## config.mk

```make
export PLATFORM = asap7
export DESIGN_NAME = serial_receiver
export DESIGN_NICKNAME = d
export VERILOG_FILES = /design/src/rtl/serial_receiver.sv
export SDC_FILE = /design/constraint.sdc
export NUM_CORES = 1
export LEC_CHECK = 0
export BUFFER_PORTS_ARGS = -buffer_cell BUFx2_ASAP7_75t_R
export CORE_MARGIN = 1.2
export CORE_UTILIZATION = 28
export CORNER = BC
export DETAILED_ROUTE_END_ITERATION = 8
export HOLD_SLACK_MARGIN = 3.0
export SYNTH_ARGS = -nofsm -noshare
export SYNTH_HDL_FRONTEND = slang
export SYNTH_SLANG_ARGS = --single-unit
export TNS_END_PERCENT = 20
```

## constraint.sdc

```tcl
# times in ps, capacitances in fF
create_clock -name Clk -period 190 [get_ports Clk]
set_input_delay 0 -clock Clk [delete_from_list [all_inputs] [get_ports Clk]]
set_output_delay 0 -clock Clk [all_outputs]
set_load 0.5 [all_outputs]
```

## src/rtl/serial_receiver.sv

```systemverilog
// serial_receiver: deserializes the transceiver's framed, MSB-first bit stream
// into DATA_WIDTH-bit words. Everything runs on Clk. ClkSerial, SerialIn and
// FrameIn are synchronized and edge-detected here. Words go to the consumer
// through a valid/ack handshake, with sticky frame-error and overrun flags.
module serial_receiver #(
  parameter int unsigned DATA_WIDTH  = 32,
  parameter int unsigned SYNC_STAGES = 2
) (
  input  logic                  Clk,
  input  logic                  Reset,
  input  logic                  SerialIn,
  input  logic                  ClkSerial,
  input  logic                  FrameIn,
  input  logic                  DataAck,
  input  logic                  ClearErr,
  output logic [DATA_WIDTH-1:0] DataOut,
  output logic                  DataValid,
  output logic                  RxBusy,
  output logic                  RxDone,
  output logic                  FrameError,
  output logic                  Overrun
);

  localparam int unsigned CW = $clog2(DATA_WIDTH + 1);
  localparam int unsigned FW = $clog2(SYNC_STAGES + 2);
  localparam logic [CW-1:0] CNT_FULL   = CW'(DATA_WIDTH);
  localparam logic [FW-1:0] FLUSH_DONE = FW'(SYNC_STAGES + 1);

  typedef enum logic [1:0] {IDLE, RECEIVE, WAIT_END} state_t;

  state_t r_state, w_state_next;

  logic [SYNC_STAGES-1:0] r_ser_sync, r_clk_sync, r_frm_sync;
  logic                   r_ser_d, r_clk_d, r_frm_d;
  logic                   r_clk_rise, r_frm_rise;
  logic [FW-1:0]          r_flush;
  logic                   r_armed;
  logic [CW-1:0]          r_cnt;
  logic [DATA_WIDTH-1:0]  r_shift;

  logic                   w_frm_start;
  logic [CW-1:0]          w_cnt_next;
  logic                   w_clear, w_capture, w_done, w_ferr, w_load;

  // Synchronizer chains. All three inputs go through the same depth so they stay aligned.
  always_ff @(posedge Clk or negedge Reset) begin
    if (!Reset) begin
      r_ser_sync <= '0;
      r_clk_sync <= '0;
      r_frm_sync <= '0;
    end else begin
      r_ser_sync <= {r_ser_sync[SYNC_STAGES-2:0], SerialIn};
      r_clk_sync <= {r_clk_sync[SYNC_STAGES-2:0], ClkSerial};
      r_frm_sync <= {r_frm_sync[SYNC_STAGES-2:0], FrameIn};
    end
  end

  // Registered edge detection. The delayed copies double as the data and
  // frame levels, so they line up with the edge pulses.
  always_ff @(posedge Clk or negedge Reset) begin
    if (!Reset) begin
      r_ser_d    <= 1'b0;
      r_clk_d    <= 1'b0;
      r_frm_d    <= 1'b0;
      r_clk_rise <= 1'b0;
      r_frm_rise <= 1'b0;
    end else begin
      r_ser_d    <= r_ser_sync[SYNC_STAGES-1];
      r_clk_d    <= r_clk_sync[SYNC_STAGES-1];
      r_frm_d    <= r_frm_sync[SYNC_STAGES-1];
      r_clk_rise <= r_clk_sync[SYNC_STAGES-1] & ~r_clk_d;
      r_frm_rise <= r_frm_sync[SYNC_STAGES-1] & ~r_frm_d;
    end
  end

  // Arming after reset. The zeroed synchronizers would make a frame that is
  // already in progress look like a fresh rising edge. So frame starts are
  // ignored until the chain has flushed and FrameIn has been seen low.
  always_ff @(posedge Clk or negedge Reset) begin
    if (!Reset) begin
      r_flush <= '0;
      r_armed <= 1'b0;
    end else begin
      if (r_flush != FLUSH_DONE)
        r_flush <= r_flush + FW'(1);
      if (r_flush == FLUSH_DONE && !r_frm_d)
        r_armed <= 1'b1;
    end
  end

  assign w_frm_start = r_frm_rise & r_armed;
  assign w_cnt_next  = r_cnt + CW'(1);

  // FSM state register.
  always_ff @(posedge Clk or negedge Reset) begin
    if (!Reset) r_state <= IDLE;
    else        r_state <= w_state_next;
  end

  // FSM next-state logic.
  always_comb begin
    w_state_next = r_state;
    case (r_state)
      IDLE:     if (w_frm_start) w_state_next = RECEIVE;
      RECEIVE: begin
        if (r_cnt == CNT_FULL) w_state_next = WAIT_END;
        else if (w_ferr)       w_state_next = IDLE;
      end
      WAIT_END: if (!r_frm_d) w_state_next = IDLE;
      default:  w_state_next = IDLE;
    endcase
  end

  // FSM outputs. A bit edge in the same cycle as the frame-end check is
  // counted first, so a frame ending on its final bit is not an error.
  always_comb begin
    w_clear   = 1'b0;
    w_capture = 1'b0;
    w_done    = 1'b0;
    w_ferr    = 1'b0;
    RxBusy    = 1'b0;
    case (r_state)
      IDLE: begin
        if (w_frm_start) begin
          w_clear   = 1'b1;
          w_capture = r_clk_rise;
        end
      end
      RECEIVE: begin
        RxBusy = 1'b1;
        if (r_cnt == CNT_FULL) begin
          w_done = 1'b1;
        end else begin
          w_capture = r_clk_rise;
          if (!r_frm_d && ((r_clk_rise ? w_cnt_next : r_cnt) < CNT_FULL))
            w_ferr = 1'b1;
        end
      end
      WAIT_END: RxBusy = 1'b1;
      default:  RxBusy = 1'b0;
    endcase
  end

  // Bit counter and MSB-first shift register.
  always_ff @(posedge Clk or negedge Reset) begin
    if (!Reset) begin
      r_cnt   <= '0;
      r_shift <= '0;
    end else if (w_clear) begin
      if (w_capture) begin
        r_cnt   <= CW'(1);
        r_shift <= DATA_WIDTH'(r_ser_d);
      end else begin
        r_cnt   <= '0;
        r_shift <= '0;
      end
    end else if (w_capture) begin
      r_cnt   <= w_cnt_next;
      r_shift <= {r_shift[DATA_WIDTH-2:0], r_ser_d};
    end
  end

  assign w_load = w_done & (~DataValid | DataAck);

  // Output word, handshake, done pulse and sticky flags. A flag being set wins over ClearErr.
  always_ff @(posedge Clk or negedge Reset) begin
    if (!Reset) begin
      DataOut    <= '0;
      DataValid  <= 1'b0;
      RxDone     <= 1'b0;
      FrameError <= 1'b0;
      Overrun    <= 1'b0;
    end else begin
      RxDone <= w_done;
      if (w_load) begin
        DataOut   <= r_shift;
        DataValid <= 1'b1;
      end else if (DataAck) begin
        DataValid <= 1'b0;
      end
      if (w_done && DataValid && !DataAck) Overrun <= 1'b1;
      else if (ClearErr)                   Overrun <= 1'b0;
      if (w_ferr)        FrameError <= 1'b1;
      else if (ClearErr) FrameError <= 1'b0;
    end
  end

endmodule
```

## asap7_excerpts/config.mk

```make
# Excerpt of asap7/config.mk
# A value set with ?= is a default, which the design's own settings replace.
export DONT_USE_CELLS          = *x1p*_ASAP7* *xp*_ASAP7*
export DONT_USE_CELLS          += SDF* ICG*
export MIN_ROUTING_LAYER       ?= M2
export MIN_CLK_ROUTING_LAYER   ?= M4
export MAX_ROUTING_LAYER       ?= M7
```

## asap7_excerpts/tech.lef

```lef
# Excerpt of asap7/lef/asap7_tech_1x_201209.lef
LAYER M2
  TYPE ROUTING ;
  DIRECTION HORIZONTAL ;
  WIDTH 0.018 ;
  PITCH 0.045 0.036 ;
END M2
LAYER M3
  TYPE ROUTING ;
  DIRECTION VERTICAL ;
  PITCH 0.036 ;
  WIDTH 0.018 ;
END M3
LAYER M4
  TYPE ROUTING ;
  DIRECTION HORIZONTAL ;
  PITCH 0.048 ;
  WIDTH 0.024 ;
END M4
LAYER M5
  TYPE ROUTING ;
  DIRECTION VERTICAL ;
  PITCH 0.048 ;
  WIDTH 0.024 ;
END M5
LAYER M6
  TYPE ROUTING ;
  DIRECTION HORIZONTAL ;
  PITCH 0.064 ;
  WIDTH 0.032 ;
END M6
LAYER M7
  TYPE ROUTING ;
  DIRECTION VERTICAL ;
  PITCH 0.064 ;
  WIDTH 0.032 ;
  TYPE ROUTING ;
  DIRECTION VERTICAL ;
END M7
# Excerpt of asap7/lef/asap7sc7p5t_28_R_1x_220121a.lef
SITE asap7sc7p5t
  CLASS CORE ;
  SIZE 0.054 BY 0.270 ;
END asap7sc7p5t
```

## asap7_excerpts/setRC.tcl

```tcl
# Excerpt of asap7/setRC.tcl
# Resistance in kohm and capacitance in fF, per um of wire. Final timing uses extracted values instead.
set_layer_rc -layer M2 -resistance 4.62311E-02 -capacitance 1.84542E-01
set_layer_rc -layer M3 -resistance 3.63251E-02 -capacitance 1.53955E-01
set_layer_rc -layer M4 -resistance 2.03083E-02 -capacitance 1.89434E-01
set_layer_rc -layer M5 -resistance 1.93005E-02 -capacitance 1.71593E-01
set_layer_rc -layer M6 -resistance 1.18619E-02 -capacitance 1.76146E-01
set_layer_rc -layer M7 -resistance 1.25311E-02 -capacitance 1.47030E-01
set_wire_rc -signal -resistance 3.23151E-02 -capacitance 1.73323E-01
set_wire_rc -clock -resistance 5.13971E-02 -capacitance 1.44549E-01
```

## asap7_excerpts/cells.lib

```liberty
/* An excerpt, not the whole library; the values are those that the flow read. Cells: for some kinds
   of gate, the type with the most instances after synthesis of run 1. It also covers part of the
   worst setup path after layout of run 1. Some of that path's arcs have their delay table, in full.
   The other tables are samples, cut to their first index points. All files have the units and
   conditions of the first. Everything else is left out. */
/* asap7/lib/NLDM/asap7sc7p5t_AO_RVT_FF_nldm_211120.lib.gz */
library (asap7sc7p5t_AO_RVT_FF_nldm_211120) {
  delay_model : table_lookup;
  capacitive_load_unit (1,ff);
  leakage_power_unit : "1pW";
  time_unit : "1ps";
  voltage_unit : "1V";
  nom_temperature : 0;
  nom_voltage : 0.77;
  operating_conditions (PVT_0P77V_0C) {
    process : 1;
    temperature : 0;
    voltage : 0.77;
  }
  cell (AOI21x1_ASAP7_75t_R) {
    area : 0.11664;
    leakage_power () {
      value : 80.7926;
    }
    pin (Y) {
      direction : output;
      function : "(!A1 * !B) + (!A2 * !B)";
    }
    pin (A1) {
      direction : input;
      capacitance : 1.23979;
      rise_capacitance : 1.22328;
      fall_capacitance : 1.23979;
    }
    pin (A2) {
      direction : input;
      capacitance : 1.08977;
      rise_capacitance : 1.08884;
      fall_capacitance : 1.08977;
    }
    pin (B) {
      direction : input;
      capacitance : 1.24162;
      rise_capacitance : 1.24162;
      fall_capacitance : 1.23913;
    }
  }
}
/* asap7/lib/NLDM/asap7sc7p5t_INVBUF_RVT_FF_nldm_220122.lib.gz */
library (asap7sc7p5t_INVBUF_RVT_FF_nldm_211120) {
  lu_table_template (delay_template_7x7_x1) {
    variable_1 : input_net_transition;
    variable_2 : total_output_net_capacitance;
  }
  cell (BUFx6f_ASAP7_75t_R) {
    area : 0.1458;
    pin (Y) {
      direction : output;
      function : "A";
      timing () {
        related_pin : "A";
        timing_sense : positive_unate;
        timing_type : combinational;
        cell_rise (delay_template_7x7_x1) {
          index_1 ("5, 10, 20, 40, 80, 160, 320");
          index_2 ("2.88, 5.76, 11.52, 23.04, 46.08, 92.16, 184.32");
          values ( \
            "11.1796, 12.8783, 15.8158, 21.211, 31.6714, 52.4367, 93.878", \
            "12.7552, 14.4453, 17.3573, 22.7503, 33.1754, 54.0266, 95.4381", \
            "15.2904, 17.0001, 19.9247, 25.3504, 35.7968, 56.5456, 97.9057", \
            "18.7636, 20.5212, 23.5191, 28.9429, 39.4394, 60.216, 101.649", \
            "23.2679, 25.1298, 28.2278, 33.6601, 44.03, 64.9119, 106.453", \
            "28.7549, 30.8306, 34.1025, 39.6278, 50.11, 70.8639, 112.367", \
            "34.8474, 37.2272, 40.9109, 46.8083, 57.3144, 77.7961, 119.399" \
          );
        }
      }
    }
    pin (A) {
      direction : input;
      capacitance : 1.33316;
      rise_capacitance : 1.33316;
      fall_capacitance : 1.32962;
    }
  }
  cell (INVx1_ASAP7_75t_R) {
    area : 0.04374;
    leakage_power () {
      value : 32.6162;
    }
    pin (Y) {
      direction : output;
      function : "!A";
    }
    pin (A) {
      direction : input;
      capacitance : 0.683716;
      rise_capacitance : 0.683678;
      fall_capacitance : 0.683716;
    }
  }
}
/* asap7/lib/NLDM/asap7sc7p5t_SIMPLE_RVT_FF_nldm_211120.lib.gz */
library (asap7sc7p5t_SIMPLE_RVT_FF_nldm_250407) {
  lu_table_template (delay_template_7x7) {
    variable_1 : input_net_transition;
    variable_2 : total_output_net_capacitance;
  }
  cell (AND4x1_ASAP7_75t_R) {
    area : 0.10206;
    pin (Y) {
      direction : output;
      function : "(A * B * C * D)";
      timing () {
        related_pin : "B";
        timing_sense : positive_unate;
        timing_type : combinational;
        cell_rise (delay_template_7x7) {
          index_1 ("5, 10, 20, 40, 80, 160, 320");
          index_2 ("0.72, 1.44, 2.88, 5.76, 11.52, 23.04, 46.08");
          values ( \
            "20.3351, 23.2283, 28.0631, 36.4554, 51.9949, 82.307, 142.704", \
            "21.2481, 24.134, 28.9659, 37.358, 52.9047, 83.2212, 143.623", \
            "23.2168, 26.0965, 30.9288, 39.3194, 54.8652, 85.2012, 145.603", \
            "26.3191, 29.2817, 34.2178, 42.7747, 58.3775, 88.7442, 149.107", \
            "30.9595, 33.9873, 38.9708, 47.5331, 63.3393, 93.8658, 154.26", \
            "37.8233, 40.9792, 46.0885, 54.7429, 70.5113, 101.122, 161.884", \
            "48.0208, 51.5069, 56.9477, 65.8693, 81.8156, 112.438, 173.087" \
          );
        }
      }
    }
    pin (A) {
      direction : input;
      capacitance : 0.65759;
      rise_capacitance : 0.656388;
      fall_capacitance : 0.65759;
    }
    pin (B) {
      direction : input;
      capacitance : 0.613859;
      rise_capacitance : 0.613859;
      fall_capacitance : 0.603316;
    }
    pin (C) {
      direction : input;
      capacitance : 0.612111;
      rise_capacitance : 0.612111;
      fall_capacitance : 0.600632;
    }
    pin (D) {
      direction : input;
      capacitance : 0.630056;
      rise_capacitance : 0.630056;
      fall_capacitance : 0.617848;
    }
  }
  cell (OR3x1_ASAP7_75t_R) {
    area : 0.08748;
    pin (Y) {
      direction : output;
      function : "(A) + (B) + (C)";
      timing () {
        related_pin : "B";
        timing_sense : positive_unate;
        timing_type : combinational;
        cell_rise (delay_template_7x7) {
          index_1 ("5, 10, 20, 40, 80, 160, 320");
          index_2 ("0.72, 1.44, 2.88, 5.76, 11.52, 23.04, 46.08");
          values ( \
            "10.465, 12.5457, 16.4576, 24.0728, 39.1847, 69.3395, 129.615", \
            "11.9354, 14.0183, 17.9308, 25.5572, 40.6779, 70.8408, 131.114", \
            "14.0867, 16.209, 20.1569, 27.7995, 42.9295, 73.0971, 133.374", \
            "16.8454, 18.9615, 22.9153, 30.5989, 45.7668, 75.9396, 136.217", \
            "20.1797, 22.368, 26.316, 33.9728, 49.1718, 79.4249, 139.688", \
            "23.7771, 26.1307, 30.156, 37.7724, 52.9694, 83.2089, 143.625", \
            "26.5073, 29.2337, 33.5727, 41.271, 56.4909, 86.7424, 147.119" \
          );
        }
      }
    }
    pin (A) {
      direction : input;
      capacitance : 0.653695;
      rise_capacitance : 0.653695;
      fall_capacitance : 0.652467;
    }
    pin (B) {
      direction : input;
      capacitance : 0.613187;
      rise_capacitance : 0.60146;
      fall_capacitance : 0.613187;
    }
    pin (C) {
      direction : input;
      capacitance : 0.646268;
      rise_capacitance : 0.633163;
      fall_capacitance : 0.646268;
    }
  }
}
/* asap7/lib/NLDM/asap7sc7p5t_SEQ_RVT_FF_nldm_220123.lib */
library (asap7sc7p5t_SEQ_RVT_FF_nldm_220123) {
  power_lut_template (passive_power_template_7x1) {
    variable_1 : input_transition_time;
  }
  cell (DFFASRHQNx1_ASAP7_75t_R) {
    area : 0.37908;
    leakage_power () {
      value : 190.671;
    }
    pin (QN) {
      direction : output;
      function : "IQN";
    }
    pin (CLK) {
      direction : input;
      capacitance : 0.503152;
      rise_capacitance : 0.503152;
      fall_capacitance : 0.502958;
      internal_power () {
        when : "(!D * !RESETN * !SETN * !QN)";
        rise_power (passive_power_template_7x1) {
          index_1 ("5, 10, 20");
          values ( \
            "0.3345, 0.32966, 0.324972" \
          );
        }
      }
    }
    pin (D) {
      direction : input;
      capacitance : 0.623429;
      rise_capacitance : 0.623429;
      fall_capacitance : 0.620511;
    }
    pin (RESETN) {
      direction : input;
      capacitance : 0.802909;
      rise_capacitance : 0.802909;
      fall_capacitance : 0.800303;
    }
    pin (SETN) {
      direction : input;
      capacitance : 1.16446;
      rise_capacitance : 1.16211;
      fall_capacitance : 1.16446;
    }
    ff (IQN,IQNN) {
      clear : "!SETN";
      clocked_on : "CLK";
      next_state : "!D";
      preset : "!RESETN";
    }
  }
}
```

## The excerpt's cells in the synthesized netlist of run 1

Instances and area:

| cell type | number | area (µm²) |
|---|---|---|
| DFFASRHQNx1 | 90 | 34.117 |
| INVx1 | 85 | 3.718 |
| AOI21x1 | 34 | 3.966 |
| AND4x1 | 34 | 3.470 |
| OR3x1 | 31 | 2.712 |
| BUFx6f | 2 | 0.292 |
| other types (27) | 105 | 11.562 |
| total | 381 | 59.836 |

## Slew, load and delay along the final worst setup path of run 1

Extracted parasitics: loads include the wires, and delays are computed at the effective capacitance, not at the whole load.

- Path kind: flip-flop to flip-flop
- Launch clock arrival: 49.4 ps

Arcs:

| cell type | arc | edges | input wire delay (ps) | slew at the input (ps) | fanout | output load (fF) | cell delay (ps) | arrival at the output (ps) |
|---|---|---|---|---|---|---|---|---|
| DFFASRHQNx1 | CLK->QN | rise->rise | 0.0 | 21.3 | 2 | 1.64 | 45.7 | 95.1 |
| AND4x1 | B->Y | rise->rise | 0.2 | 19.8 | 1 | 1.45 | 26.0 | 121.3 |
| AND3x4 | C->Y | rise->rise | 0.2 | 14.9 | 8 | 11.04 | 29.4 | 150.9 |
| BUFx6f | A->Y | rise->rise | 1.0 | 24.1 | 31 | 22.37 | 22.2 | 174.1 |
| OR3x1 | B->Y | rise->rise | 7.9 | 37.4 | 1 | 0.56 | 16.0 | 198.1 |
| OA211x2 | B->Y | rise->rise | 0.0 | 6.5 | 1 | 0.83 | 19.1 | 217.2 |

- Data arrival time: 217.2 ps
- Data required time: 226.3 ps
- Slack: 9.0 ps

==> impl_metrics.yaml, run 1 <==
setup_path:
  critPathMaxFanout: 31
  r2r_setup_slack_ps: 9
  worstPathRequired_ps: 226
  cp_cell_sequence: "AND4x1 > AND3x4 > BUFx6f > OR3x1 > OA211x2"
  crit_family: "simple AND/OR/NAND/NOR gates"
  critical-path-max-stage-delay_ps: 46
  path_buf_inv: 1
  cp.arrival_ps: 217
  critical_path.slowest_cell: "DFFASRHQNx1"
  startpoint_type: "flop"
  end_kind: "flop"
  critPathKind: "flop to flop"
yosys:
  netlist_top_cells_area: "DFFASRHQNx1, AOI21x1, INVx1"
  ys_ff_latch: 90
  syn_inst: 381
  post-synth-top-area-cell: "DFFASRHQNx1"
  synth.most_common_cell: "DFFASRHQNx1"
  syn_avg_cell_area_um2: 0.157
  synth_warnings: 1
  synth-async-reset-ratio: 1.00
  synth_common_cells: "DFFASRHQNx1, INVx1, AND4x1, AOI21x1, OR3x1"
  ys.flop_type: "DFFASRHQNx1"
  synth_area_um2: 59.8
  synth_seq_area_share: 0.570
  synth.top_cell.area_share: 0.570
  synth_cell_types: 33
route:
  dr.pass1.iters: 3
  first_iter_violations: 120
  routed_wirelength_um: 1100
  via_per_inst: 5.89
  antenna_left: 0
  wl_per_cell_um: 1.65
  drc: 0
  dr_total_vias: 3917
global_route:
  grt_overflow: 0
  first_global_vias: 3748
  grt_max_degree: 44
  track_usage: 0.0480
  grt_pass1_wl_um: 1810
finish:
  fill_cells: 1013
  drive_gt1_frac: 0.290
  area_growth_pct: 23.6
  design_area_um2: 73.9
  n_antenna_cell: 0
  nets: 561
hold_path:
  hold_path_class: "input pin to flop"
placement:
  dp_slack_ps: 9.56
  place_area_um2: 70.0
  place_congestion: 0.557
  dpl.hpwl_um: 791
  portBuffers: 43
die:
  fp.coreArea_um2: 208
  die_h_um: 17.0
  die-area_um2: 290
  initial_core_util: 0.288
  die_w_um: 17.0
  num_rows: 53
  ios: 44
timing:
  finalMaxSlewViolations: 0
  fin_crit_ps: 181
  period_share: 0.953
  clock.fmax_ghz: 5.53
  setup-violations-final: 0
  report.final.hold_viol_count: 0
  setup_slack_ps: 9.02
  fin_skew_ps: 3.86
  fin_setup_tns_ps: 0
  worstMarginPinSlew_ps: 70.8
  rsz0062_at_grt: "no"
  relSlewSlack: 0.779
cts:
  post_cts.repair.setup_buffers: 0
  htree_levels: 3
  clk_pin_slew_ps: 22
  cts_sinks: 90
  clkLatencyLatePin_ps: 50
  cts_made_buffers: 9
  clockRootBuffer: "BUFx4"
  clockBufferDepth: 2
  cts_tree: "done"
job:
  cap_violations: 0
outcome:
  status: "completed"
power:
  p_leak_nw: 39.2
  vdd_drop_max_uv: 4410
  powerDensity_nw_per_um2: 17600
-- cells by family (layout without fill, tap and decap cells) --
family,count (synthesis),count (layout),synth area share
buffers and inverters,113,202,0.112
AO/OA/AOI/OAI,84,84,0.165
XOR/XNOR,2,2,0.00536
AND/OR/NAND/NOR,91,91,0.147
flip-flops,90,90,0.570
other,1,90,0.000731
-- routing by layer --
layer	vias up	wire length (um)	GRT usage
M1	1528	-	-
M2	2211	458	0.112
M3	153	531	0.0926
M4	25	91	0.0222
M5	0	15	0.00822
M6	0	0	0
M7	-	0	0
-- state kept, by name (all words and copies together) (netlist names), 2 cells and up --
signal	flops
r_frm_sync	2
r_flush	2
r_clk_sync	2
r_shift	32
r_state	2
r_ser_sync	2
DataOut	32
r_cnt	6
-- cells in the final DEF, fill, tap and decap left out, drive strengths merged --
cell type and instances:
AO32 2, NAND2 5, NOR2 3, XOR2 1, AO221 1, CKINVDC 1, OA211 30, DFFASRHQN 90
AND3 6, AND2 4, BUF 110, OAI22 2, AO21 6, INV 91, OR4 3, OR2 2
OR3 32, AND4 34, NAND3 1, AO22 1, AOI21 34, AOI211 1, XNOR2 1, OA21 2
TIEHI 90, OR5 1, AO31 1, OAI21 4
-- worst reg2reg max path: stages, from the launching register on --
cell         delay (ps)
DFFASRHQNx1          46
AND4x1               26
AND3x4               30
BUFx6f               23
OR3x1                24
OA211x2              19
-- report_power, final --
part           internal [mW]  switching [mW]  total [mW]
Sequential             0.622          0.0348       0.657
Clock                  0.145           0.270       0.415
Combinational          0.105           0.124       0.229
Total                  0.872           0.429        1.30
-- path summary, 6_finish.rpt --
check	from	endpoint	depth (start not counted)
worst min-delay path	DataAck	DataValid	5
max in group asynchronous	Reset	DataOut[16]	7
min in group asynchronous	Reset	r_state[1]	6
worst max register to register	r_cnt[2]	r_shift[12]	5
worst max-delay path	r_cnt[2]	r_shift[12]	5
worst min register to register	r_frm_sync[0]	r_frm_sync[1]	1
-- area by class of cell --
cell class	count	area [um2]	area share
tie	90	3.94	0.0532
tap	106	3.09	0.0418
inverter	86	3.78	0.0511
timing repair buffer	100	8.12	0.110
clock buffer	10	0.991	0.0134
clock inverter	6	0.802	0.0108
sequential	90	34.1	0.461
multi-input combinational	177	19.1	0.258
-- per-stage QoR --
stage | std cells | power [mW] | utilization | hold slack, ps
global placement | 621 | 0.885 | 0.337 | 1.15
CTS | 664 | 1.31 | 0.355 | 3.06
detailed placement | 621 | 0.889 | 0.337 | 1.14
finish | 665 | 1.30 | 0.356 | 5.30
global route | 665 | 1.35 | 0.356 | 3.10
floorplan | 470 | 0.836 | - | -16.9
-- repair_timing --
action                                  CTS  global route
gates resized for setup                   0             1
hold buffers                             27             1
hold endpoints to repair                 42             7
endpoints found under the setup margin    0            12
Power figures use the tool's default switching activity.
==> run 2: changes to the inputs <==
--- a/config.mk
+++ b/config.mk
@@ -6,11 +6,14 @@
 export NUM_CORES = 1
 export LEC_CHECK = 0
 export BUFFER_PORTS_ARGS = -buffer_cell BUFx2_ASAP7_75t_R
+export CELL_PAD_IN_SITES_DETAIL_PLACEMENT = 0
+export CELL_PAD_IN_SITES_GLOBAL_PLACEMENT = 1
 export CORE_MARGIN = 1.2
 export CORE_UTILIZATION = 28
 export CORNER = BC
 export DETAILED_ROUTE_END_ITERATION = 8
-export HOLD_SLACK_MARGIN = 3.0
+export HOLD_SLACK_MARGIN = 8.0
+export PLACE_DENSITY_LB_ADDON = 0.1
 export SYNTH_ARGS = -nofsm -noshare
 export SYNTH_HDL_FRONTEND = slang
 export SYNTH_SLANG_ARGS = --single-unit
==> run 2 against run 1 <==
Against the previous run:
- worst hold slack improved by 4.6 ps
- cell count rose by 0.30%
- non-clock buffer count rose by 2
- power is 4.8% higher
- wire length rose by 8.8%
- largest cell class unchanged
- largest power group unchanged
==> impl_metrics.yaml, run 2 (synthesis results as in run 1) <==
cts:
  clockRootBuffer: "BUFx4"
  clockBufferDepth: 2
  cts_sinks: 90
  cts_made_buffers: 9
  clkLatencyLatePin_ps: 49
  htree_levels: 3
  cts_tree: "done"
  clk_pin_slew_ps: 21
  post_cts.repair.setup_buffers: 0
timing:
  setup-violations-final: 0
  period_share: 0.983
  clock.fmax_ghz: 5.36
  relSlewSlack: 0.760
  worstMarginPinSlew_ps: 76.8
  report.final.hold_viol_count: 0
  rsz0062_at_grt: "no"
  fin_crit_ps: 187
  fin_skew_ps: 3.38
  finalMaxSlewViolations: 0
  fin_setup_tns_ps: 0
hold_path:
  worstHoldPathCells: 6
  hold_path_class: "input pin to flop"
  min_from: "DataAck"
  min_delay_worst_endpoint: "DataValid"
power:
  p_leak_nw: 39.4
  p_total_mw: 1.36
  powerDensity_nw_per_um2: 18400
  vdd_drop_max_uv: 5080
setup_path:
  startpoint_type: "flop"
  end_kind: "flop"
  critical_path.slowest_cell: "DFFASRHQNx1"
  critPathKind: "flop to flop"
  r2r-start: "r_cnt[3]"
  cp_cell_sequence: "AND4x1 > AND3x2 > BUFx6f > OR3x1 > OA211x2"
  critPathMaxFanout: 30
  worstPathRequired_ps: 225
  r2r_setup_slack_ps: 3
  cp.arrival_ps: 222
  critical-path-max-stage-delay_ps: 45
  worstRegToRegCells: 5
  r2r-end: "r_shift[30]"
die:
  num_rows: 53
  fp.coreArea_um2: 208
  die_w_um: 17.0
  initial_core_util: 0.288
  die-area_um2: 290
  die_h_um: 17.0
  ios: 44
route:
  dr_total_vias: 3973
  wl_m4_um: 67
  antenna_left: 0
  dr.pass1.iters: 4
  dr.max_layer_used: "M5"
  via_per_inst: 5.96
  wl_m2_um: 532
  drc: 0
  wl_per_cell_um: 1.79
  routed_wirelength_um: 1190
  first_iter_violations: 107
  m3_length_um: 565
finish:
  largestRegisters: "DataOut (32), r_shift (32), r_cnt (6)"
  n_antenna_cell: 0
  nets: 563
  area_growth_pct: 23.7
  drive_gt1_frac: 0.292
  final_cell_mix: "DFFASRHQNx1, TIEHIx1, INVx1"
global_route:
  grt_overflow: 0
  grt_max_degree: 44
  grt_pass1_wl_um: 1960
  first_global_vias: 3877
  track_usage: 0.0531
placement:
  portBuffers: 43
  dpl.hpwl_um: 820
  place_congestion: 0.539
outcome:
  status: "completed"
job:
  cap_violations: 0
==> run 2: layout make-up <==
| class | instances | area [um2] |
|---|---|---|
| Fill cell | 1070 | 134 |
| Sequential cell | 90 | 34.1 |
| Multi-Input combinational cell | 177 | 19.0 |
| Timing Repair Buffer | 102 | 8.19 |
| Tie cell | 90 | 3.94 |
| Inverter | 86 | 3.78 |
| Tap cell | 106 | 3.09 |
| Clock buffer | 13 | 1.68 |
| Clock inverter | 3 | 0.233 |
==> run 2: timing repair <==
action | in CTS | in global routing
setup endpoints to repair | 0 | 0
gates resized for setup | 0 | 0
endpoints found under the hold margin | 98 | 0
hold buffers | 31 | 0
==> run 2: critical path: cells and delay by family (launching register included) <==
family | cells | cell delay, ps
DFF | 1 | 45
and+or+nand+nor | 3 | 76
buffers and inverters | 1 | 27
AOI/OAI and AO/OA | 1 | 19
==> run 2: report_power, final <==
group	internal [mW]	switching [mW]
Clock	0.228	0.248
Combinational	0.105	0.124
Sequential	0.623	0.0348
==> run 2: how the worst max path moves through the flow <==
stage	start	endpoint	slack, ps	cells after the start
floorplan	r_cnt[1]	DataOut[0]	7	7
global placement	r_cnt[1]	r_shift[30]	12	5
detailed placement	r_cnt[3]	r_shift[30]	9	5
CTS	r_cnt[3]	r_shift[30]	6	5
global route	r_cnt[3]	r_shift[30]	0.2	5
finish	r_cnt[3]	r_shift[30]	3	5
==> run 2: through the flow <==
stage | cells | util | hold WS, ps | setup slack [ps] | area (um2)
3_5_place_dp | 620 | 0.336 | 1.13 | 9.25 | 69.9
4_1_cts | 667 | 0.356 | 8.53 | 6.44 | 74.0
3_3_place_gp | 620 | 0.336 | 1.09 | 12.1 | 69.9
6_report | 667 | 0.356 | 9.86 | 3.32 | 74.0
5_1_grt | 667 | 0.356 | 9.38 | 0.150 | 74.0
2_1_floorplan | 470 | - | -16.9 | 6.58 | 63.7
==> run 2: routing by layer <==
layer / vias to the layer above / global-route usage
M2: 2296 / 0.126
M3: 117 / 0.102
M1: 1532 / -
M5: 0 / 0.0173
M7: - / 0
M4: 28 / 0.0154
M6: 0 / 0
==> run 3: changes to the inputs <==
--- a/config.mk
+++ b/config.mk
@@ -5,6 +5,7 @@
 export SDC_FILE = /design/constraint.sdc
 export NUM_CORES = 1
 export LEC_CHECK = 0
+export ABC_AREA = 1
 export BUFFER_PORTS_ARGS = -buffer_cell BUFx2_ASAP7_75t_R
 export CELL_PAD_IN_SITES_DETAIL_PLACEMENT = 0
 export CELL_PAD_IN_SITES_GLOBAL_PLACEMENT = 1
==> run 3 against run 2 <==
Against the previous run:
- combinational power increased to 3.3 times the previous value
- synthesized cell count grew 1.3%
- first-iteration DRC count down 63%
- worst setup slack improved by 0.44 ps
- critical path depth up 4
- clock-buffer cell count grew 1
- cell count rose by 4.3%
- non-clock buffer count rose by 15
- largest cell class unchanged
- area after synthesis increased by 4.4%
- power rose by 49%
- clock power down 18%
==> impl_metrics.yaml, run 3 <==
outcome:
  status: "completed"
yosys:
  synth_cell_types: 23
  synth_area_um2: 62.4
  post-synth-top-area-cell: "DFFASRHQNx1"
  ys_ff_latch: 90
  synth.most_common_cell: "DFFASRHQNx1"
  ys.flop_type: "DFFASRHQNx1"
  synth_seq_area_share: 0.546
  synth.top_cell.area_share: 0.546
  synth_common_cells: "DFFASRHQNx1, INVx1, OAI21x1, AO21x1, NOR2x1"
  synth-async-reset-ratio: 1.00
  syn_inst: 386
  synth_warnings: 1
  netlist_top_cells_area: "DFFASRHQNx1, OAI21x1, NAND2x2"
  syn_avg_cell_area_um2: 0.162
timing:
  worstMarginPinSlew_ps: 89.2
  setup-violations-final: 0
  fin_crit_ps: 186
  finalMaxSlewViolations: 0
  rsz0062_at_grt: "yes"
  relSlewSlack: 0.721
  period_share: 0.980
  fin_skew_ps: 3.28
  setup_slack_ps: 3.76
  hold_ws_ps: 12.9
  report.final.hold_viol_count: 0
  clock.fmax_ghz: 5.37
global_route:
  grtUsagem4: 0.0177
  busiest_layer: "M2"
  grtUsagem3: 0.0860
  grt_overflow: 0
  m2_usage: 0.117
  grt_pass1_wl_um: 1820
  grt_max_degree: 44
  track_usage: 0.0474
  first_global_vias: 3581
route:
  first_iter_violations: 40
  dr.pass1.iters: 3
  via_per_inst: 5.52
  drc: 0
  wl_per_cell_um: 1.64
  dr_total_vias: 3839
  routed_wirelength_um: 1140
  antenna_left: 0
finish:
  nets: 590
  drive_gt1_frac: 0.364
  area_growth_pct: 27.0
  n_antenna_cell: 0
  largestRegisters: "DataOut (32), r_shift (32), r_cnt (6)"
  fin_util: 0.366
  final_cell_mix: "DFFASRHQNx1, TIEHIx1, BUFx2"
setup_path:
  critPathKind: "flop to flop"
  cp.arrival_ps: 222
  path_buf_inv: 2
  critical_path.slowest_cell: "DFFASRHQNx1"
  startpoint_type: "flop"
  r2r-start: "r_cnt[1]"
  end_kind: "flop"
  crit_start: "r_cnt[1]"
  crit_family: "simple AND/OR/NAND/NOR gates"
  critical-path-max-stage-delay_ps: 51
  cp_cell_sequence: "NAND2x2 > NOR2x2 > NAND2x2 > NOR2x2 > NAND2x2 > BUFx6f > BUFx4 > NAND2x2 > OAI21x1"
  path_common_cell: "NAND2x2"
  worstPathRequired_ps: 226
  critPathMaxFanout: 4
cts:
  cts_made_buffers: 9
  clkLatencyLatePin_ps: 48
  clockBufferDepth: 2
  clockRootBuffer: "BUFx4"
  htree_levels: 3
  clk_pin_slew_ps: 21
  cts_tree: "done"
  cts_sinks: 90
die:
  die-area_um2: 300
  ios: 44
  fp.coreArea_um2: 217
  die_h_um: 17.3
  initial_core_util: 0.288
  num_rows: 54
  die_w_um: 17.3
hold_path:
  min_from: "ClearErr"
  hold_path_class: "input pin to flop"
placement:
  dp_slack_ps: 7.22
  place_congestion: 0.522
  portBuffers: 43
  dpl.hpwl_um: 791
power:
  powerDensity_nw_per_um2: 25600
  vdd_drop_max_uv: 5160
  p_leak_nw: 42.0
job:
  cap_violations: 0
## run 3: final cells by class
type | count | area (um2)
fill | 1111 | 137
sequential | 90 | 34.1
clock buffer | 14 | 1.28
inverter | 59 | 2.64
tie | 90 | 3.94
timing repair buffer | 117 | 10.5
clock inverter | 2 | 0.160
tap | 108 | 3.15
multi-input combinational | 216 | 23.5
## run 3: power breakdown
part           internal [mW]  switching, mW
combinational          0.382          0.373
sequential             0.738          0.150
clock                  0.153          0.239
## run 3: final timing paths
kind	endpoint	slack, ps	cells past startpoint
worst max-delay path	DataOut[1]	4	9
worst min-delay path	FrameError	13	7
worst max register to register	DataOut[1]	4	9
worst min register to register	r_clk_sync[1]	30	1
max in group asynchronous	r_shift[17]	136	7
min in group asynchronous	FrameError	18	7
## run 3: per-stage QoR
stage               cell area (um2)  TNS, ps  power, mW  cells
floorplan                      66.4    -25.7       1.52    475
global route                   79.3    -35.5       2.12    696
CTS                            77.0        0       2.06    682
global placement               73.2        0       1.65    633
detailed placement             73.2        0       1.65    633
finish                         79.3        0       2.03    696
## run 3: logic make-up after synthesis
family          share of synthesized area
flops                               0.546
other cells                      0.000700
compound gates                      0.192
xor+xnor                          0.00770
simple gates                        0.174
buf+inv                            0.0792
## run 3: layer usage
layer	up-vias	wire, um
M7	-	0
M6	0	0
M5	0	25
M4	28	54
M3	105	527
M2	2198	535
M1	1508	-
## run 3: worst reg2reg max path, stage by stage, from the launching register on
cell and delay, ps:
DFFASRHQNx1 51, NAND2x2 17, NOR2x2 12, NAND2x2 11, NOR2x2 10, NAND2x2 18
BUFx6f 19, BUFx4 24, NAND2x2 8, OAI21x1 5
## run 3: what timing repair did
item / 4_1_cts / 5_1_grt
setup buffers: 0 / 12
gates resized for setup: 0 / 15
setup endpoints to repair: 0 / 27
hold buffers: 33 / 0
hold endpoints to repair: 98 / 0
